$ cat src/rtl/motor_cmd_sched.sv
// Motor command scheduler: arbitrates manual and autonomous wheel commands,
// stops on auto silence, and issues changes plus periodic keep-alives to the UART TX.
module motor_cmd_sched #(
   parameter int unsigned W              = 8,
   parameter int unsigned REFRESH_CYCLES = 5_000_000,
   parameter int unsigned TIMEOUT_CYCLES = 25_000_000
) (
   input  logic         clk_i,
   input  logic         rst_i,
   input  logic         man_en_i,
   input  logic [W-1:0] man_speed_l_i,
   input  logic [W-1:0] man_speed_r_i,
   input  logic         man_neg_l_i,
   input  logic         man_neg_r_i,
   input  logic         auto_valid_i,
   input  logic [W-1:0] auto_speed_l_i,
   input  logic [W-1:0] auto_speed_r_i,
   input  logic         auto_neg_l_i,
   input  logic         auto_neg_r_i,
   output logic         cmd_valid_o,
   input  logic         cmd_ready_i,
   output logic [W-1:0] cmd_speed_l_o,
   output logic [W-1:0] cmd_speed_r_o,
   output logic         cmd_neg_l_o,
   output logic         cmd_neg_r_o,
   output logic [1:0]   src_o,
   output logic         timeout_o
);

   localparam int unsigned PW = 2 * W + 2;
   localparam int unsigned RW = $clog2(REFRESH_CYCLES + 1);
   localparam int unsigned TW = $clog2(TIMEOUT_CYCLES + 1);

   typedef enum logic [0:0] {StIdle, StSend} state_e;

   // {man_en, speed_l, speed_r, neg_l, neg_r}
   logic [PW:0]   man_meta_q, man_sync_q;
   logic [PW-1:0] auto_q;
   logic [TW-1:0] wd_q;
   logic          timeout_q;

   state_e        state_q;
   logic [PW-1:0] cmd_q;
   logic [PW-1:0] last_q;
   logic          cmd_valid_q;
   logic [RW-1:0] refresh_q;
   logic [1:0]    src_q;

   logic [PW-1:0] tgt;
   logic [1:0]    tgt_src;
   logic          send_trig;

   // Two-flop synchronizer for the asynchronous switch inputs.
   always_ff @(posedge clk_i) begin
      if (rst_i) begin
         man_meta_q <= '0;
         man_sync_q <= '0;
      end else begin
         man_meta_q <= {man_en_i, man_speed_l_i, man_speed_r_i, man_neg_l_i, man_neg_r_i};
         man_sync_q <= man_meta_q;
      end
   end

   // Auto latch and saturating watchdog; a strobe wins over expiry in the same cycle.
   always_ff @(posedge clk_i) begin
      if (rst_i) begin
         auto_q    <= '0;
         wd_q      <= '0;
         timeout_q <= 1'b1;
      end else if (auto_valid_i) begin
         auto_q    <= {auto_speed_l_i, auto_speed_r_i, auto_neg_l_i, auto_neg_r_i};
         wd_q      <= '0;
         timeout_q <= 1'b0;
      end else if (wd_q != TW'(TIMEOUT_CYCLES - 1)) begin
         wd_q <= wd_q + TW'(1);
      end else begin
         timeout_q <= 1'b1;
      end
   end

   // Priority target selection: manual, then watchdog stop, then auto latch.
   always_comb begin
      tgt     = auto_q;
      tgt_src = 2'b10;
      if (man_sync_q[PW]) begin
         tgt     = man_sync_q[PW-1:0];
         tgt_src = 2'b01;
      end else if (timeout_q) begin
         tgt     = '0;
         tgt_src = 2'b00;
      end
   end

   assign send_trig = (tgt != last_q) || (refresh_q == RW'(REFRESH_CYCLES - 1));

   // Send FSM with registered payload; target changes during SEND wait for IDLE.
   always_ff @(posedge clk_i) begin
      if (rst_i) begin
         state_q     <= StIdle;
         cmd_q       <= '0;
         last_q      <= '0;
         cmd_valid_q <= 1'b0;
         refresh_q   <= '0;
         src_q       <= 2'b00;
      end else begin
         src_q <= tgt_src;
         unique case (state_q)
            StIdle: begin
               refresh_q <= refresh_q + RW'(1);
               if (send_trig) begin
                  cmd_q       <= tgt;
                  cmd_valid_q <= 1'b1;
                  state_q     <= StSend;
               end
            end
            StSend: begin
               if (cmd_ready_i) begin
                  last_q      <= cmd_q;
                  cmd_valid_q <= 1'b0;
                  refresh_q   <= '0;
                  state_q     <= StIdle;
               end
            end
         endcase
      end
   end

   assign cmd_valid_o   = cmd_valid_q;
   assign cmd_speed_l_o = cmd_q[PW-1 -: W];
   assign cmd_speed_r_o = cmd_q[W+1 -: W];
   assign cmd_neg_l_o   = cmd_q[1];
   assign cmd_neg_r_o   = cmd_q[0];
   assign src_o         = src_q;
   assign timeout_o     = timeout_q;

endmodule

$ cat config.mk
export PLATFORM = asap7
export DESIGN_NAME = motor_cmd_sched
export DESIGN_NICKNAME = d
export VERILOG_FILES = /design/src/rtl/motor_cmd_sched.sv
export SDC_FILE = /design/constraint.sdc
export NUM_CORES = 1
export LEC_CHECK = 0
export ABC_CLOCK_PERIOD_IN_PS = 670
export BUFFER_PORTS_ARGS = -buffer_cell BUFx2_ASAP7_75t_R
export CORE_MARGIN = 3
export CORE_UTILIZATION = 60
export CORNER = TC
export DETAILED_ROUTE_END_ITERATION = 8
export PLACE_DENSITY = 0.9
export SYNTH_ARGS = -nofsm -noshare
export SYNTH_HDL_FRONTEND = slang
export SYNTH_SLANG_ARGS = --single-unit
$ cat constraint.sdc
# times in ps, capacitances in fF
create_clock -name clk_i -period 670 [get_ports clk_i]
set_input_delay 134 -clock clk_i [delete_from_list [all_inputs] [get_ports clk_i]]
set_output_delay 134 -clock clk_i [all_outputs]
set_load 2 [all_outputs]
## Word level (Yosys, flattened, before mapping)

Index checks and enable logic that the tools add are counted.

| storage, ports and cells | value |
|---|---|
| flip-flop bits (word level) | 145 |
| input bits | 41 |
| output and inout port bits | 22 |
| logic and storage cells | 41 |

| operators by class | value |
|---|---|
| add/sub/neg operators | 2 |
| equal/unequal tests | 6 |
| muxes and demuxes | 14 |
| bitwise operators | 1 |
| reductions and logical operators | 6 |

Operators with widths:

| cell | number |
|---|---|
| $pmux 23 s2 | 1 |
| $mux 18 | 2 |
| $add 25x1->25 const B | 1 |
| $ne 25x25->1 const B | 1 |
| $add 23x1->23 const B | 1 |
| $eq 23x23->1 const B | 1 |
| $mux 23 | 1 |
| $ne 18x18->1 | 1 |
| $mux 1 | 7 |
| $ne 2x2->1 const B | 3 |
| $reduce_and 2->1 | 3 |
| $pmux 1 s2 | 2 |
| $reduce_or 2->1 | 2 |
| $mux 2 | 1 |
| $logic_or 1x1->1 | 1 |
| $not 1->1 | 1 |

## Depth between registers and ports, before layout

Gate-level depths: netlist of the first run.

| depth | value |
|---|---|
| word-level depth | 6 |
| gate-level depth with buffers | 10 |
| depth with buffers taken out | 7 |

## Worst setup path after synthesis of the first run

No wires, ideal clock.

| timing | value |
|---|---|
| path kind | register to register |
| from | register wd_q[0] |
| to | register wd_q[20] |
| library setup time | 17.3 ps |
| arrival time | 373.2 ps |
| required time | 652.7 ps |
| path slack | 279.5 ps |
| stages on the path, launching flop included | 9 |
| buffers on the path | 1 |
| period minus slack after synthesis | 390.5 ps |
| cell sequence | DFFHQNx1 > OR5x1 > OR5x1 > OR2x2 > OR4x1 > BUFx6f > OR3x1 > XOR2x2 > AND2x2 |

| on the way | value |
|---|---|
| longest elaborated chain between the ends | 1 |
| elaborated cells on any way between the ends | 2 |
| those cells by class | 1 x add/sub; 1 x eq/ne |

RTL lines:

| element | RTL line | RTL |
|---|---|---|
| start: declaration | 39 | `logic [TW-1:0] wd_q;` |
| start signal: assignment | 75 | `wd_q <= wd_q + TW'(1);` |
| $add 25x1->25 / $ne 25x25->1 (equally long branches) | 75, 74 |  |

Several ways; a longest one is shown, not always the timed one.
A chain may end at the register's enable or synchronous reset.

## Worst setup path in the final report of the first run

| timing | value |
|---|---|
| from | register timeout_q (netlist: timeout_o) |
| to | output timeout_o |

RTL lines:

| element | RTL line | RTL |
|---|---|---|
| start: declaration | 40 | `logic timeout_q;` |
| start signal: assignment | 69 | `timeout_q <= 1'b1;` |
| start signal: assignment | 73 | `timeout_q <= 1'b0;` |
| start signal: assignment | 77 | `timeout_q <= 1'b1;` |
| end: declaration | 27 | `output logic timeout_o` |

No word-level cell between the ends.

==> results of run 1 <==
-- cells by family (layout without fill, tap and decap cells) --
kind of cell / Yosys count / count (layout) / synth area share (%)
DFF: 145 / 145 / 46.40
and+or+nand+nor: 250 / 250 / 24.75
AOI/OAI and AO/OA: 129 / 129 / 17.49
buffers and inverters: 90 / 153 / 5.552
xor gates and xnor gates: 33 / 33 / 5.808
-- power breakdown --
| group | switching, mW | leakage, nW | internal (mW) |
|---|---|---|---|
| sequential | 0.00925 | 32.3 | 0.268 |
| clock | 0.104 | 8.97 | 0.175 |
| combinational | 0.0280 | 48.6 | 0.0285 |
-- metrics by stage --
step | cells | hold slack (ps) | worst slack (ps)
2_1_floorplan | 647 | 48.86 | 279.5
3_3_place_gp | 767 | 49.42 | 246.2
3_5_place_dp | 767 | 49.25 | 237.9
4_1_cts | 798 | 44.95 | 209.6
5_1_grt | 798 | 46.03 | 195.5
6_report | 798 | 44.73 | 209.9
-- cell type report --
cell class,count,area share (%)
clock buffers,24,5.290
multi-input cells,412,42.82
inverters,55,2.367
repair buffers,67,4.848
well taps,88,2.510
clock inverters,7,0.8128
flip-flops and latches,145,41.35
-- cell usage after synthesis --
library cell / n
OR4x1: 16
DFFHQNx1: 145
BUFx3: 2
XNOR2x2: 15
AOI211x1: 1
AO31x2: 6
AOI21x1: 4
AND3x2: 1
OA21x2: 10
NOR3x1: 3
AO221x1: 3
OA31x2: 1
NAND2x1: 48
BUFx6f: 1
OA22x2: 2
OR5x1: 2
AND2x2: 37
BUFx2: 32
NOR2x1: 52
OAI21x1: 21
AO22x1: 2
OR3x2: 1
AND5x1: 3
OR2x2: 11
AND4x1: 4
AO21x1: 15
OA211x2: 45
AOI221x1: 5
AO32x1: 14
XOR2x2: 18
AND3x1: 27
INVx1: 55
OR3x1: 45
-- path summary, 6_finish.rpt --
kind / cells after the start / endpoint / slack [ps] / start
setup reg to reg: 7 / cmd_q[17] / 232 / timeout_o
setup / recovery: 2 / timeout_o / 210 / timeout_o
hold / removal: 1 / man_sync_q[1] / 45 / man_meta_q[1]
hold reg to reg: 1 / man_sync_q[1] / 45 / man_meta_q[1]
-- per-layer routing --
metal	vias up	GRT usage, %	wire length (um)
M6	0	0	0
M7	-	0	0
M5	0	2.173	73
M3	349	12.01	833
M1	2325	-	-
M2	3167	12.84	629
M4	58	2.992	191
-- flip-flops by register name, indices dropped and copies added, names as in the netlist --
register / flops
cmd_valid_o: 1
man_sync_q: 19
auto_q: 18
wd_q: 25
last_q: 18
state_q: 1
cmd_q: 18
timeout_o: 1
refresh_q: 23
src_o: 2
man_meta_q: 19
-- worst register-to-register path, delay by kind of cell (launching register included) --
kind,cells,stage delay [ps]
AOI/OAI and AO/OA,2,81
buffers and inverters,1,94
DFF,1,86
and+or+nand+nor,4,156
==> flow_summary_export.csv, run 1 <==
group,metric,value,unit
global_routing,grt_pass1_wl,2695,um
finish,multiInputGateArea,43.78,um2
finish,utilization,70.21,%
finish,layout_common_cells,"145 x DFFHQNx1, 62 x BUFx2, 54 x INVx1",
clock_network,cts_made_buffers,17,
finish,diodes,0,
synth,synth_top_area_share,46.40,%
die,row_count,44,
finish,final_common_cell,"DFFHQNx1",
detailed_routing,drt_iter0_drc,203,
worst_setup_path,path_cells,"INVx1 > BUFx2",
sta,slew-limit-headroom,41.46,%
synth,synth-seq-cells,145,
clock_network,clock_latency,85,ps
clock_network,clock_path_buffers,2,
sta,rsz0062_at_grt,"false",
run,drv_cap,0,
power_and_ir_drop,irDropWorstVdd,2.308,mV
global_routing,grt_usage,6.160,%
synth,synth_area_leaders,"DFFHQNx1 46%, OA211x2 5.8%, NOR2x1 5.0%",
worst_setup_path,arrival,326,ps
power_and_ir_drop,powerDensity,6002,nW/um2
die,core,145.6,um2
sta,clock_skew,5.423,ps
sta,finalSetupTns,0,ps
synth,synth_warnings,1,
sta,tightest_slew,187.3,ps
clock_network,cts-root-buf,"BUFx4",
power_and_ir_drop,p_leak,89.92,nW
synth,syn_nets,688,
global_routing,grt_pass1_vias,5444,
sta,post-route-period-util,68.67,%
sta,fin_crit,460.1,ps
power_and_ir_drop,power,613.7,uW
detailed_routing,drc,0,
clock_network,cts_tree,"done",
worst_setup_path,critical-path-max-stage-delay,104,ps
synth,syn_inst,647,
sta,hold_viol,0,
worst_setup_path,critPathKind,"flip-flop to output pin",
sta,setup_violations,0,
synth,yosysTopAreaCell,"DFFHQNx1",
clock_network,cts.htree.levels,4,
global_routing,grt-ovfl-total,0,
detailed_routing,firstDrtPassIters,4,
die,die_area,335.7,um2
global_routing,grt_max_degree,47,
synth,synth_cell_types,33,
die,dieHeight,18.32,um
synth,synth.cell_area,91.13,um2
finish,regArea,42.28,um2
finish,drive_above_1_share,34.65,%
clock_network,cts_sinks,145,
worst_setup_path,critPathBufInv,2,
synth,ys_seq_area_share,46.40,%
clock_network,post-cts-setup-buffers,0,
detailed_routing,viasPerCell,7.392,
worst_setup_path,worstPathRequired,536,ps
sta,final-max-slew-violation-count,0,
worst_setup_path,cp_top_family,"buffers and inverters",
clock_network,ctsResizeCount,0,
clock_network,path_clk_slew,16,ps
detailed_routing,ant_nets,0,
placed_design,io_buffers,62,
detailed_routing,wl,1727,um
hold_path,min_path_type,"flip-flop to flip-flop",
placed_design,place_area,96.01,um2
placed_design,gp_congestion,0.5531,
placed_design,hpwl,1277,um
detailed_routing,detail_route.wl_per_cell,2.164,um
detailed_routing,vias,5899,
sta,max_freq,2174,MHz
die,initial_utilization,62.58,%
worst_setup_path,cp_slowest_cell,"INVx1",
worst_setup_path,cp-end-kind,"output pin",
finish,fillers,621,
clock_network,postCtsHoldBufs,0,
status,status,"finished, final reports clean",
finish,design_area,102.3,um2
worst_setup_path,crit_fanout,23,
worst_setup_path,startpoint_type,"flip-flop",
finish,nNetsFinal,739,
synth,syn-mean-instance-area,0.1408,um2
finish,syn2layout_area_growth,12.21,%
die,fp.dieW,18.32,um
die,io_pins,63,
No activity file was read; power rests on OpenSTA's default activity.
==> inputs of run 2 (changes only) <==
Settings changed: ABC_CLOCK_PERIOD_IN_PS 670 to 440.
Clock period 670 ps to 440 ps, I/O delays scaled along.
==> run 2 against run 1 <==
Via count grew 0.19%; count of clock-buffer cells in the layout shrank 1; sequential cell count is the same; sequential share of layout area shrank 0.36 points; total power grew 50%; core utilization grew 0.62 points.
==> flow_summary_export.csv, run 2 (synthesized netlist as in run 1, its figures left out) <==
group,metric,value,unit
status,status,"finished, final reports clean",
sta,fin_crit,396.5,ps
worst_setup_path,r2r_cells,7,
power_and_ir_drop,seqPwrFrac,45.7,%
sta,final-max-slew-violation-count,0,
finish,drive_above_1_share,35.29,%
power_and_ir_drop,irDropWorstVdd,3.169,mV
power_and_ir_drop,powerDensity,8926,nW/um2
sta,finalSetupTns,0,ps
hold_path,min_path_cells,2,
hold_path,min_path_type,"input port to flip-flop",
die,dieHeight,18.32,um
die,core,145.6,um2
placed_design,gp_congestion,0.5568,
clock_network,clock_path_buffers,2,
die,io_pins,63,
finish,final_common_cell,"DFFHQNx1",
sta,tightest_slew,171.5,ps
finish,nNetsFinal,745,
clock_network,cts-root-buf,"BUFx4",
detailed_routing,ant_nets,0,
finish,regMostFlops,"wd_q",
clock_network,path_clk_slew,17,ps
placed_design,dpl_worst_slack,45.57,ps
finish,largest_register_ffs,25,
global_routing,grt_pass1_vias,5504,
detailed_routing,route.m3.wl,832,um
clock_network,ctsResizeCount,0,
placed_design,placed_cells,773,
worst_setup_path,worstPathRequired,511,ps
detailed_routing,vias,5910,
sta,post-route-period-util,90.11,%
detailed_routing,wl_m2,625,um
detailed_routing,drc,0,
clock_network,cts.htree.levels,4,
die,die_area,335.7,um2
power_and_ir_drop,pwr-share-clk,44.7,%
power_and_ir_drop,p_int,696.3,uW
finish,regArea,42.28,um2
sta,slew-limit-headroom,46.40,%
detailed_routing,firstDrtPassIters,4,
clock_network,postCtsHoldBufs,0,
run,drv_cap,0,
power_and_ir_drop,combPwrFrac,9.6,%
worst_setup_path,arrival,467,ps
global_routing,grt_usage,6.228,%
finish,diodes,0,
clock_network,cts_sinks,145,
detailed_routing,wl_m4,193,um
global_routing,grt-ovfl-total,0,
detailed_routing,viasPerCell,7.342,
sta,hold_viol,0,
detailed_routing,drt_iter0_drc,148,
sta,setup_violations,0,
placed_design,hpwl,1265,um
clock_network,post-cts-setup-buffers,0,
die,fp.dieW,18.32,um
die,row_count,44,
detailed_routing,detail_route.wl_per_cell,2.161,um
finish,reg_top3,"wd_q: 25 flops, refresh_q: 23 flops",
worst_setup_path,critPathKind,"flip-flop to flip-flop",
power_and_ir_drop,swShare,24.37,%
sta,rsz0062_at_grt,"false",
worst_setup_path,startpoint_type,"flip-flop",
worst_setup_path,cp-end-kind,"flip-flop",
power_and_ir_drop,power,920.8,uW
power_and_ir_drop,p_leak,90.68,nW
finish,syn2layout_area_growth,13.20,%
clock_network,cts_made_buffers,17,
clock_network,cts_tree,"done",
finish,fillers,633,
finish,layout_common_cells,"145 x DFFHQNx1, 62 x BUFx2, 54 x INVx1",
sta,max_freq,2522,MHz
worst_setup_path,r2r_slack,44,ps
finish,instances_no_fill,805,
worst_setup_path,crit_fanout,7,
die,initial_utilization,62.58,%
clock_network,clock_latency,86,ps
global_routing,grt_pass1_wl,2733,um
sta,clock_skew,7.345,ps
power_and_ir_drop,p_sw,224.4,uW
global_routing,grt_max_degree,68,
detailed_routing,wl,1740,um
sta,finalWorstSetupSlack,43.54,ps
finish,multiInputGateArea,43.78,um2
placed_design,io_buffers,62,
==> run 2: cell count changes in the layout (fill, tap and decap cells not counted) <==
cell / previous run / this run
BUFx10: 19 / 18
BUFx24: 3 / 2
BUFx3: 5 / 8
BUFx4f: 1 / 2
BUFx6f: 0 / 3
CKINVDCx5p33: 1 / 3
INVx3: 4 / 2
INVx6: 1 / 3
==> run 2: power by group through the flow <==
stage | Sequential (mW) | Combinational, mW | Clock, mW
2_1_floorplan | 0.431 | 0.0726 | 0
3_3_place_gp | 0.433 | 0.0862 | 0
3_5_place_dp | 0.433 | 0.0878 | 0
4_1_cts | 0.421 | 0.0884 | 0.413
5_1_grt | 0.421 | 0.0925 | 0.427
6_report | 0.421 | 0.0883 | 0.412
==> run 2: cell type report <==
class                      count  share of cell area [%]
multi-input combinational    412                   42.45
tap                           88                   2.488
timing repair buffer          73                   5.484
clock inverter                 9                   1.512
inverter                      55                   2.346
sequential                   145                   40.99
clock buffer                  23                   4.735
==> run 2: path summary, 6_finish.rpt <==
| kind | from | to |
|---|---|---|
| setup / recovery | wd_q[0] | wd_q[20] |
| hold / removal | man_neg_r_i | man_meta_q[0] |
| setup reg to reg | wd_q[0] | wd_q[20] |
| hold reg to reg | man_meta_q[6] | man_sync_q[6] |
==> run 2: per-layer routing <==
layer	GRT usage, %	vias to the layer above	part of all wire [%]
M6	0	0	0
M4	3.004	66	11
M2	12.75	3166	36
M3	12.12	340	48
M1	-	2338	-
M5	2.514	0	5.1
M7	0	-	0
==> run 2: through the flow <==
step / utilization (%) / instance area [um2] / hold slack, ps
2_1_floorplan: - / 91.13 / 48.86
3_3_place_gp: 66.41 / 96.71 / 48.95
3_5_place_dp: 66.41 / 96.71 / 49.15
4_1_cts: 70.84 / 103.2 / 20.23
5_1_grt: 70.84 / 103.2 / 16.00
6_report: 70.84 / 103.2 / 20.72
==> run 2: worst max-delay path, stage by stage (launching register included) <==
cell and delay (ps):
DFFHQNx1 68, OR5x1 52, OR5x1 59, OR2x2 38, OR4x1 62, OR3x1 45
XOR2x2 37, AND2x2 19
==> inputs of run 3 (changes only) <==
Settings changed: GPL_TIMING_DRIVEN set to 0.
==> run 3 against run 2 <==
Routed wire length is 5.6% higher; final area is 1.2% higher; total power is 1.3% lower; first-iteration DRC count is 44% higher; non-clock buffer count is 23 higher; critical path depth is 1 higher; sequential cell count stayed put; die area stayed put.
==> flow_summary_export.csv, run 3 (synthesized netlist as in run 1, its figures left out) <==
group,metric,value,unit
clock_network,cts-root-buf,"BUFx4",
sta,clock_skew,7.518,ps
run,drv_cap,0,
status,status,"finished, final reports clean",
sta,slew-limit-headroom,70.55,%
detailed_routing,detail_route.wl_per_cell,2.220,um
power_and_ir_drop,irDropWorstVdd,2.931,mV
global_routing,grt_usage,6.526,%
worst_setup_path,worstPathRequired,511,ps
placed_design,io_buffers,61,
die,io_pins,63,
worst_setup_path,r2r_slack,24,ps
detailed_routing,drc,0,
worst_setup_path,timing.rr.start,"wd_q[0]",
detailed_routing,vias,6135,
placed_design,dpl_worst_slack,29.33,ps
power_and_ir_drop,powerDensity,8708,nW/um2
clock_network,clock_path_buffers,2,
finish,syn2layout_area_growth,14.51,%
detailed_routing,ant_nets,0,
global_routing,grt-ovfl-total,0,
hold_path,min_path_cells,2,
hold_path,min_path_type,"input port to flip-flop",
worst_setup_path,worst_r2r_endpoint,"wd_q[20]",
sta,finalSetupTns,0,ps
worst_setup_path,r2r_cells,8,
sta,hold_viol,0,
detailed_routing,drt_iter0_drc,213,
finish,regMostFlops,"wd_q",
finish,layout_common_cells,"145 x DFFHQNx1, 94 x BUFx2, 55 x INVx1",
hold_path,hold_end,"man_meta_q[5]",
sta,max_freq,2406,MHz
die,core,145.6,um2
worst_setup_path,cp_slowest_cell,"DFFHQNx1",
power_and_ir_drop,p_leak,91.58,nW
hold_path,min_from,"man_speed_r_i[3]",
clock_network,cts_made_buffers,17,
global_routing,grt_pass1_wl,2844,um
sta,final-max-slew-violation-count,0,
worst_setup_path,cp-end-kind,"flip-flop",
placed_design,place_area,98.14,um2
die,initial_utilization,62.58,%
sta,finalWorstSetupSlack,24.34,ps
finish,drive_above_1_share,37.16,%
clock_network,path_clk_slew,16,ps
worst_setup_path,path_cells,"OR5x1 > OR5x1 > OR2x2 > OR4x1 > BUFx6f > OR3x1 > XOR2x2 > AND2x2",
worst_setup_path,startpoint_type,"flip-flop",
clock_network,cts_sinks,145,
clock_network,postCtsHoldBufs,0,
worst_setup_path,cp_top_family,"simple AND/OR/NAND/NOR gates",
clock_network,cts_tree,"done",
sta,fin_crit,415.7,ps
finish,reg_top3,"wd_q: 25 flops, refresh_q: 23 flops",
worst_setup_path,critical-path-max-stage-delay,67,ps
finish,largest_register_ffs,25,
worst_setup_path,critPathMostFrequentCell,"OR5x1",
finish,final_common_cell,"DFFHQNx1",
sta,tightest_slew,94.25,ps
die,die_area,335.7,um2
sta,post-route-period-util,94.47,%
worst_setup_path,crit_fanout,7,
detailed_routing,firstDrtPassIters,4,
die,dieHeight,18.32,um
finish,design_area,104.3,um2
detailed_routing,wl,1838,um
clock_network,post-cts-setup-buffers,0,
clock_network,cts.htree.levels,4,
finish,diodes,0,
sta,rsz0062_at_grt,"false",
sta,setup_violations,0,
clock_network,clock_latency,86,ps
placed_design,hpwl,1397,um
global_routing,grt_pass1_vias,5751,
worst_setup_path,critPathBufInv,1,
global_routing,grt_max_degree,17,
finish,nNetsFinal,768,
detailed_routing,viasPerCell,7.409,
placed_design,gp_congestion,0.5657,
die,row_count,44,
clock_network,ctsResizeCount,0,
die,fp.dieW,18.32,um
worst_setup_path,critPathKind,"flip-flop to flip-flop",
worst_setup_path,arrival,486,ps
==> run 3: changes by cell type in the layout (fill, tap and decap cells not counted) <==
cell / change
INVx3: +1
CKINVDCx6p67: +1
BUFx2: +32
BUFx6f: -2
CKINVDCx5p33: -1
BUFx10: -2
INVx1: +1
BUFx3: -6
INVx2: -1
==> run 3: layout make-up <==
| type | instances | area [um2] |
|---|---|---|
| Inverter | 55 | 2.406 |
| Buffer | 35 | 2.654 |
| Tap cell | 88 | 2.566 |
| Sequential cell | 145 | 42.28 |
| Clock buffer | 22 | 4.549 |
| Clock inverter | 10 | 1.662 |
| Timing Repair Buffer | 61 | 4.447 |
| Multi-Input combinational cell | 412 | 43.78 |
| Fill cell | 638 | 41.28 |
==> run 3: worst max-delay path by stage <==
stage / startpoint / endpoint / slack (ps) / depth (start not counted)
finish: wd_q[0] / wd_q[20] / 24 / 8
global route: wd_q[0] / wd_q[20] / 14 / 8
CTS: wd_q[0] / wd_q[20] / 26 / 8
detailed placement: wd_q[0] / wd_q[20] / 29 / 8
global placement: wd_q[0] / wd_q[20] / 37 / 8
floorplan: wd_q[0] / wd_q[20] / 50 / 8
==> run 3: per-layer routing <==
| metal | wire (um) | global-route usage, % | share of wire [%] | vias up |
|---|---|---|---|---|
| M1 | - | - | - | 2384 |
| M2 | 647 | 13.34 | 35 | 3264 |
| M3 | 875 | 12.95 | 48 | 415 |
| M4 | 219 | 2.786 | 12 | 72 |
| M5 | 95 | 2.690 | 5.2 | 0 |
| M6 | 0 | 0 | 0 | 0 |
| M7 | 0 | 0 | 0 | - |
==> run 3: power breakdown <==
group,internal [mW],switching (mW)
Sequential,0.408,0.0132
Combinational,0.0461,0.0458
Clock,0.229,0.167
==> run 3: metrics by stage <==
| step | instances | power, mW | hold slack (ps) | utilization, % |
|---|---|---|---|---|
| after global placement | 796 | 0.5224 | 49.17 | 67.39 |
| after CTS | 828 | 0.9100 | 18.64 | 71.66 |
| after global routing | 828 | 0.9269 | 15.31 | 71.66 |
| after detailed placement | 796 | 0.5243 | 49.12 | 67.39 |
| after floorplan | 647 | 0.5038 | 48.86 | - |
| final | 828 | 0.9087 | 20.07 | 71.66 |
